==> src/rtl/disp_cmd_serializer.sv <==
// Serial command writer for LED-matrix driver chips: FIFO-buffered words shifted out
// MSB-first on sdo under a divided WR strobe, one active-low chip select per chip.
module disp_cmd_serializer #(
  parameter int WORD_W = 14,
  parameter int NCHIP  = 4,
  parameter int DIV    = 2,
  parameter int DEPTH  = 4,
  localparam int LEN_W  = $clog2(WORD_W + 1),
  localparam int CHIP_W = (NCHIP > 1) ? $clog2(NCHIP) : 1
) (
  input  logic              clk,
  input  logic              reset,
  input  logic              in_valid,
  output logic              in_ready,
  input  logic [WORD_W-1:0] in_data,
  input  logic [LEN_W-1:0]  in_len,
  input  logic [CHIP_W-1:0] in_chip,
  input  logic              in_hold,
  output logic [NCHIP-1:0]  cs_n,
  output logic              wr,
  output logic              sdo,
  output logic              busy,
  output logic              done
);

  localparam int PTR_W = $clog2(DEPTH);
  localparam int DIV_W = (DIV > 1) ? $clog2(DIV) : 1;
  localparam logic [DIV_W-1:0] DIV_LAST = DIV_W'(DIV - 1);
  localparam logic [DIV_W-1:0] DIV_PRE  = (DIV >= 2) ? DIV_W'(DIV - 2) : '0;

  typedef struct packed {
    logic [WORD_W-1:0] data;
    logic [LEN_W-1:0]  len;
    logic [CHIP_W-1:0] chip;
    logic              hold;
  } word_t;

  typedef enum logic [2:0] {IDLE, SETUP, LOW, HIGH, GAP} state_t;

  word_t             mem [DEPTH];
  logic [PTR_W-1:0]  wptr, rptr;
  logic [PTR_W:0]    count;
  word_t             head, in_word;
  logic              full, empty, push, pop;

  state_t            state;
  logic [DIV_W-1:0]  div_cnt;
  logic [LEN_W-1:0]  bit_idx;
  logic [WORD_W-1:0] cur_data;
  logic [CHIP_W-1:0] cur_chip;
  logic              cur_hold;
  logic              phase_end, bit_last, head_ok, merge_now, idle_like;

  assign full     = (count == (PTR_W+1)'(DEPTH));
  assign empty    = (count == '0);
  assign in_ready = !full;
  assign push     = in_valid && in_ready;
  assign head     = mem[rptr];
  assign busy     = (state != IDLE) || !empty;

  // Over-long words are clamped once on entry so the FSM only ever sees legal lengths.
  assign in_word.data = in_data;
  assign in_word.len  = (in_len > LEN_W'(WORD_W)) ? LEN_W'(WORD_W) : in_len;
  assign in_word.chip = in_chip;
  assign in_word.hold = in_hold;

  assign phase_end = (div_cnt == DIV_LAST);
  assign bit_last  = (bit_idx == '0);
  assign head_ok   = (head.len != '0) && ({1'b0, head.chip} < (CHIP_W+1)'(NCHIP));
  assign merge_now = (state == HIGH) && phase_end && bit_last && cur_hold && !empty
                     && head_ok && (head.chip == cur_chip);
  // The end of GAP acts as IDLE so back-to-back words see exactly DIV cycles of deselect.
  assign idle_like = (state == IDLE) || ((state == GAP) && phase_end);
  assign pop       = !empty && (idle_like || merge_now);

  // NOTE: storage array has no reset; only pointers and count define FIFO contents.
  always_ff @(posedge clk) begin
    if (push) mem[wptr] <= in_word;
  end

  // NOTE: sequential state uses non-blocking assignments so every register samples pre-edge values.
  always_ff @(posedge clk) begin
    if (!reset) begin
      wptr  <= '0;
      rptr  <= '0;
      count <= '0;
    end else begin
      if (push) wptr <= wptr + 1'b1;
      if (pop)  rptr <= rptr + 1'b1;
      case ({push, pop})
        2'b10:   count <= count + 1'b1;
        2'b01:   count <= count - 1'b1;
        default: count <= count;
      endcase
    end
  end

  always_ff @(posedge clk) begin
    if (!reset) begin
      state    <= IDLE;
      cs_n     <= '1;
      wr       <= 1'b1;
      sdo      <= 1'b0;
      done     <= 1'b0;
      div_cnt  <= '0;
      bit_idx  <= '0;
      cur_data <= '0;
      cur_chip <= '0;
      cur_hold <= 1'b0;
    end else begin
      done    <= 1'b0;
      div_cnt <= (state == IDLE || phase_end) ? '0 : div_cnt + 1'b1;
      case (state)
        IDLE: ;
        SETUP: if (phase_end) begin
          state <= LOW;
          wr    <= 1'b0;
          sdo   <= cur_data[bit_idx];
        end
        LOW: begin
          if (DIV == 1 && phase_end && bit_last) done <= 1'b1;
          if (phase_end) begin
            state <= HIGH;
            wr    <= 1'b1;
          end
        end
        HIGH: begin
          if (DIV >= 2 && div_cnt == DIV_PRE && bit_last) done <= 1'b1;
          if (phase_end) begin
            if (!bit_last) begin
              state   <= LOW;
              wr      <= 1'b0;
              bit_idx <= bit_idx - 1'b1;
              sdo     <= cur_data[bit_idx - 1'b1];
            end else if (merge_now) begin
              state    <= LOW;
              wr       <= 1'b0;
              cur_data <= head.data;
              cur_hold <= head.hold;
              bit_idx  <= head.len - 1'b1;
              sdo      <= head.data[head.len - 1'b1];
            end else begin
              state <= GAP;
              cs_n  <= '1;
              sdo   <= 1'b0;
            end
          end
        end
        GAP: if (phase_end) state <= IDLE;
        default: state <= IDLE;
      endcase
      // Head handling is shared by IDLE and the last GAP cycle; it overrides the case above.
      if (idle_like && !empty) begin
        if (head_ok) begin
          state    <= SETUP;
          cs_n     <= ~(NCHIP'(1) << head.chip);
          wr       <= 1'b1;
          sdo      <= 1'b0;
          cur_data <= head.data;
          cur_chip <= head.chip;
          cur_hold <= head.hold;
          bit_idx  <= head.len - 1'b1;
        end else begin
          done <= 1'b1;
        end
      end
    end
  end

endmodule

==> config.mk <==
export PLATFORM = asap7
export DESIGN_NAME = disp_cmd_serializer
export DESIGN_NICKNAME = d
export VERILOG_FILES = /design/src/rtl/disp_cmd_serializer.sv
export SDC_FILE = /design/constraint.sdc
export NUM_CORES = 1
export LEC_CHECK = 0
export ABC_AREA = 1
export BUFFER_PORTS_ARGS = -buffer_cell BUFx2_ASAP7_75t_R
export CAP_MARGIN = 25
export CORE_ASPECT_RATIO = 0.5
export CORE_MARGIN = 2
export CORE_UTILIZATION = 35
export CORNER = TC
export CTS_CLUSTER_DIAMETER = 50
export DETAILED_ROUTE_END_ITERATION = 16
export GPL_ROUTABILITY_DRIVEN = 0
export PLACE_DENSITY = 0.53
export SYNTH_ARGS = -nofsm -noshare
export SYNTH_HDL_FRONTEND = slang
export SYNTH_SLANG_ARGS = --single-unit
==> constraint.sdc <==
# times in ps, capacitances in fF
create_clock -name clk -period 461 [get_ports clk]
set_input_delay 138.3 -clock clk [delete_from_list [all_inputs] [get_ports clk]]
set_output_delay 138.3 -clock clk [all_outputs]
set_load 1 [all_outputs]
==> results of run 1 <==
-- critical path: cells and delay by family, from the launching register on --
kind | cells | cell delay, ps
flip-flops | 1 | 90
AO/OA/AOI/OAI | 2 | 90
AND/OR/NAND/NOR | 5 | 132
buffers and inverters | 3 | 96
-- logic make-up (layout without fill, tap and decap cells) --
group	Yosys count	after routing
simple gates	288	288
compound gates	238	238
flops	125	125
buf+inv	110	145
xor+xnor	6	6
-- registers in the layout, summed over array words and instances, names as in the netlist, named ones only --
name,flops
bit_idx,4
div_cnt,1
cur_chip,2
mem,84
cs_n,4
cur_data,14
wptr,2
count,3
state,3
rptr,2
sdo,1
cur_hold,1
done,1
wr,1
-- layer usage --
layer	vias to the layer above	GRT usage [%]	part of all wire, %
M1	2564	-	-
M2	3377	13.3	48
M3	174	9.66	44
M4	45	1.62	4.6
M5	0	1.66	2.9
M6	0	0	0
M7	-	0	0
-- final timing paths --
check / startpoint / to / slack [ps] / depth (start not counted)
min: mem[0][3]$_DFFE_PP_ / mem[0][3]$_DFFE_PP_ / 58 / 1
max reg2reg: register / bit_idx[1]$_SDFF_PN0_ / 26 / 10
max: register / bit_idx[1]$_SDFF_PN0_ / 26 / 10
min reg2reg: mem[0][3]$_DFFE_PP_ / mem[0][3]$_DFFE_PP_ / 58 / 1
-- placed cells by master (no fill, tap or decap), types with 3 or more instances in the layout --
cell / n
AND2x2: 14
AND2x4: 4
AND3x1: 9
AO21x1: 82
AO32x1: 5
AOI21x1: 22
AOI22x1: 3
BUFx10: 4
BUFx16f: 16
BUFx2: 35
BUFx24: 3
BUFx3: 9
BUFx6f: 3
DFFHQNx1: 124
INVx1: 65
INVx2: 3
NAND2x1: 76
NAND2x2: 4
NAND3x1: 5
NOR2x1: 144
NOR2x2: 11
OA211x2: 10
OA21x2: 50
OAI21x1: 46
OAI22x1: 15
OR3x1: 16
XOR2x2: 4
-- cell type report --
| cell class | instances | share of cell area, % |
|---|---|---|
| well taps | 84 | 2.29 |
| inverters | 70 | 3.04 |
| clock buffers | 27 | 7.16 |
| flip-flops and latches | 125 | 34.1 |
| repair buffers | 44 | 3.33 |
| clock inverters | 4 | 0.341 |
| multi-input cells | 532 | 49.8 |
-- through the flow --
stage | total power [mW] | setup WS (ps) | instance area (µm²)
after floorplan | 1.51 | 99.1 | 96.4
after global placement | 1.60 | 34.6 | 99.0
after detailed placement | 1.61 | 28.6 | 99.0
after CTS | 2.12 | 30.2 | 107
after global routing | 2.18 | 6.23 | 107
final | 2.10 | 25.7 | 107
-- power breakdown --
part           switching [mW]  internal [mW]  total [mW]
clock network           0.157          0.356       0.513
logic                   0.521          0.389       0.911
registers               0.115          0.567       0.682
total                   0.793           1.31        2.10
==> flow_summary.toml, run 1 <==
[timing]
rsz0062_at_grt = "false"
setup_viol = 0
final.setup.tns_ps = 0
slew_viol_final = 0
relSlewSlack_pct = 56.4
max_freq_mhz = 2300
clock_skew_ps = 8.28
period_share_pct = 94.4
hold_violations = 0
hold_slack_ps = 58.0
worstMarginPinSlew_ps = 139
period_minus_slack_ps = 435

[yosys]
synth_xor_area_share_pct = 0.998
syn_area_um2 = 96.4
ys_top_cells_by_area = "DFFHQNx1 38%, NOR2x1 13%, AO21x1 7.4%"
async_flop_share_pct = 0
synthCells = 767
ys.flop_type = "DFFHQNx1"
netlist-cell-type-count = 36
synth_fp_nets = 791
synthDominantCellAreaShare_pct = 37.8
synth_comb_area_leader = "simple AND/OR/NAND/NOR gates"
synth_compound_area_share_pct = 26.2
ys.warnings.count = 1
synthSimpleGateAreaFrac_pct = 28.0
seq_area_frac_synth_pct = 37.8
synth.most_common_cell = "NOR2x1"
synth_commonest_cells = "144 x NOR2x1, 125 x DFFHQNx1, 82 x AO21x1"
synth.avg_cell_area_um2 = 0.126
yosysTopAreaCell = "DFFHQNx1"
synth-adder-area-share_pct = 0
synth_seq_cells = 125

[clocking]
clock_sinks = 125
cts_hold_buffers = 0
cts_tree = "built"
cts_setup_buffers = 0
clk_pin_slew_worst_paths_ps = 12
root_buffer = "BUFx8"
htreeDepth = 4
ctsResizeCount = 0
clockBufferDepth = 2
cts_buffers = 17
clock_latency_ps = 80

[layout]
final_cell_count_no_fill = 886
fin_util_pct = 40.3
nets = 814
multi_input_area_um2 = 53.2
syn_to_final_growth_pct = 11.0
seqCellArea_um2 = 36.5
fillers = 1289
drive_gt1_share_pct = 22.8
num_antenna_cells = 0

[run_status]
status = "finished, final reports clean"

[setup_path]
cp_common_cell = "NOR2x2"
crit_path_max_fanout = 25
worst_path_largest_cell_delay_ps = 90
cp.required_ps = 522
crit_arrival_ps = 497
endpoint_kind = "register"
crit_slowest_cell = "DFFHQNx2"
path_cells = "INVx8 > NOR2x2 > NOR2x2 > NOR2x2 > NOR2x2 > NAND3x2 > INVx4 > AO21x2 > INVx2 > AO32x1"
cp-start-kind = "register"
path_class = "register to register"

[power_and_ir_drop]
p_leak_nw = 91.7
ir_drop_mv = 5.28
power.density_nw_per_um2 = 19700

[grt]
grt_max_degree = 43
grt_pass1_wl_um = 2970
overflow = 0
first_global_vias = 5681
track_usage_pct = 5.38

[place]
place_inst = 855
io_buffers = 32
dp_hpwl_um = 1340

[routing]
postRouteAntennaNets = 0
dr_wl_m3_um = 824
dr_wl_m4_um = 85
drc_errors = 0
dr.first_iter.drc_count = 100
viasPerCell = 6.95
wl_per_cell_um = 2.10
first_pass_iters = 3
m2Wirelength_um = 896
vias = 6160
wl_um = 1860

[die]
num_rows = 42
die_w_um = 27.5
die_area_um2 = 432
dieHeight_um = 15.7
top_level_ports = 33
core_area_um2 = 265
start_util_pct = 36.4

[job]
drv_cap = 0

[min_path]
hold_path_class = "register to register"
No activity file was read; power rests on OpenSTA's default activity.
==> run 2, diff against run 1 <==
--- a/config.mk
+++ b/config.mk
@@ -8,6 +8,8 @@
 export ABC_AREA = 1
 export BUFFER_PORTS_ARGS = -buffer_cell BUFx2_ASAP7_75t_R
 export CAP_MARGIN = 25
+export CELL_PAD_IN_SITES_DETAIL_PLACEMENT = 0
+export CELL_PAD_IN_SITES_GLOBAL_PLACEMENT = 1
 export CORE_ASPECT_RATIO = 0.5
 export CORE_MARGIN = 2
 export CORE_UTILIZATION = 35
@@ -15,7 +17,7 @@
 export CTS_CLUSTER_DIAMETER = 50
 export DETAILED_ROUTE_END_ITERATION = 16
 export GPL_ROUTABILITY_DRIVEN = 0
-export PLACE_DENSITY = 0.53
+export PLACE_DENSITY = 0.62
 export SYNTH_ARGS = -nofsm -noshare
 export SYNTH_HDL_FRONTEND = slang
 export SYNTH_SLANG_ARGS = --single-unit
==> run 2 against run 1 <==
- worst hold slack gained 0.36 ps
- clock skew is 0.72 ps lower
- via count rose by 1.6%
- total power grew 1.2%
- core utilization rose by 0.21 points
- critical endpoint is now cur_data[10]$_SDFF_PN0_
==> flow_summary.toml, run 2 (synthesized netlist as in run 1, its figures left out) <==
[run_status]
status = "finished, final reports clean"

[routing]
wl_per_cell_um = 2.16
postRouteAntennaNets = 0
drc_errors = 0
wl_um = 1920
vias = 6261
viasPerCell = 7.04
first_pass_iters = 6
dr.first_iter.drc_count = 98

[power_and_ir_drop]
power.density_nw_per_um2 = 19800
p_leak_nw = 92.7
p_total_mw = 2.13
ir_drop_mv = 5.81

[setup_path]
reg2reg_depth = 11
endpoint_kind = "register"
critical-path-top-delay-family = "compound AO/OA/AOI/OAI gates"
cp_common_cell = "NOR2x2"
reg2reg_to = "cur_data[10]$_SDFF_PN0_"
cp-start-kind = "register"
cp.depth = 11
worst_path_largest_cell_delay_ps = 58
r2r_setup_slack_ps = 43
crit_arrival_ps = 481
crit_path_max_fanout = 22
path_class = "register to register"
path_cells = "BUFx3 > OAI21x1 > NOR2x2 > NOR2x2 > NOR2x2 > NAND3x2 > INVx4 > AO21x2 > BUFx3 > OA21x2 > OA21x2"
cp.buffers_inverters = 3
crit_slowest_cell = "BUFx3"
cp.required_ps = 524

[layout]
final_common_cell = "NOR2x1"
final_cell_mix = "144 x NOR2x1, 124 x DFFHQNx1, 82 x AO21x1"
num_antenna_cells = 0
largest_register_ffs = 84
fin_util_pct = 40.6
nets = 817
final_cell_count_no_fill = 889
fin_area_um2 = 108
largest_register = "mem"
syn_to_final_growth_pct = 11.6
drive_gt1_share_pct = 23.1
top_regs = "mem: 84 flops, cur_data: 14 flops"

[min_path]
hold_path_class = "register to register"
whs_path_depth = 1
min-delay-start = "mem[0][3]$_DFFE_PP_"
min_delay_worst_endpoint = "mem[0][3]$_DFFE_PP_"

[timing]
period_minus_slack_ps = 418
fin_ws_ps = 42.8
clock_skew_ps = 7.55
period_share_pct = 90.7
rsz0062_at_grt = "false"
worstMarginPinSlew_ps = 100
final.setup.tns_ps = 0
relSlewSlack_pct = 68.7
slew_viol_final = 0
hold_violations = 0
hold_slack_ps = 58.3
setup_viol = 0
max_freq_mhz = 2390

[die]
die_area_um2 = 432
die_w_um = 27.5
core_area_um2 = 265
num_rows = 42
top_level_ports = 33
dieHeight_um = 15.7
start_util_pct = 36.4

[clocking]
cts_setup_buffers = 0
clk_pin_slew_worst_paths_ps = 12
root_buffer = "BUFx8"
clock_latency_ps = 80
clockBufferDepth = 2
cts_buffers = 17
cts_tree = "built"
htreeDepth = 4
ctsResizeCount = 0
cts_hold_buffers = 0
clock_sinks = 125

[grt]
first_global_vias = 5608
track_usage_pct = 5.50
overflow = 0
grt_max_degree = 43
grt_pass1_wl_um = 3010

[job]
drv_cap = 0

[place]
place_inst = 858
placed_area_um2 = 99.2
io_buffers = 32
dp_slack_ps = 42.7
dp_hpwl_um = 1350
run 2: worst max-delay path by stage:
stage	from	endpoint
after floorplan	state[2]$_SDFF_PN0_	count[2]$_SDFFE_PN0P_
after global placement	register	cur_data[10]$_SDFF_PN0_
after detailed placement	register	cur_data[0]$_SDFF_PN0_
after CTS	register	cur_data[10]$_SDFF_PN0_
after global routing	register	cur_data[5]$_SDFF_PN0_
final	register	cur_data[10]$_SDFF_PN0_
run 2: report_power, final:
group,internal (mW),total (mW),switching (mW)
clock,0.365,0.532,0.167
sequential,0.567,0.681,0.114
combinational,0.391,0.917,0.526
total,1.32,2.13,0.807
run 2: final cells by class:
| type | count | area, µm² |
|---|---|---|
| Clock buffer | 25 | 7.70 |
| Clock inverter | 6 | 0.627 |
| Fill cell | 1328 | 158 |
| Inverter | 70 | 3.25 |
| Multi-Input combinational cell | 532 | 53.2 |
| Sequential cell | 125 | 36.5 |
| Tap cell | 84 | 2.45 |
| Timing Repair Buffer | 47 | 3.82 |
run 2: worst reg2reg max path, stage delays in order (launching register included):
cell	delay (ps)
DFFHQNx1	57
BUFx3	59
OAI21x1	41
NOR2x2	19
NOR2x2	29
NOR2x2	35
NAND3x2	23
INVx4	15
AO21x2	41
BUFx3	39
OA21x2	26
OA21x2	21
run 2: per-layer routing:
metal  GRT usage, %  routed length (µm)  vias to the layer above
M3             9.77                 839                      190
M4             1.48                  97                       45
M2             13.9                 939                     3457
M1                -                   -                     2569
M7                0                   0                        -
M5             1.66                  46                        0
M6                0                   0                        0
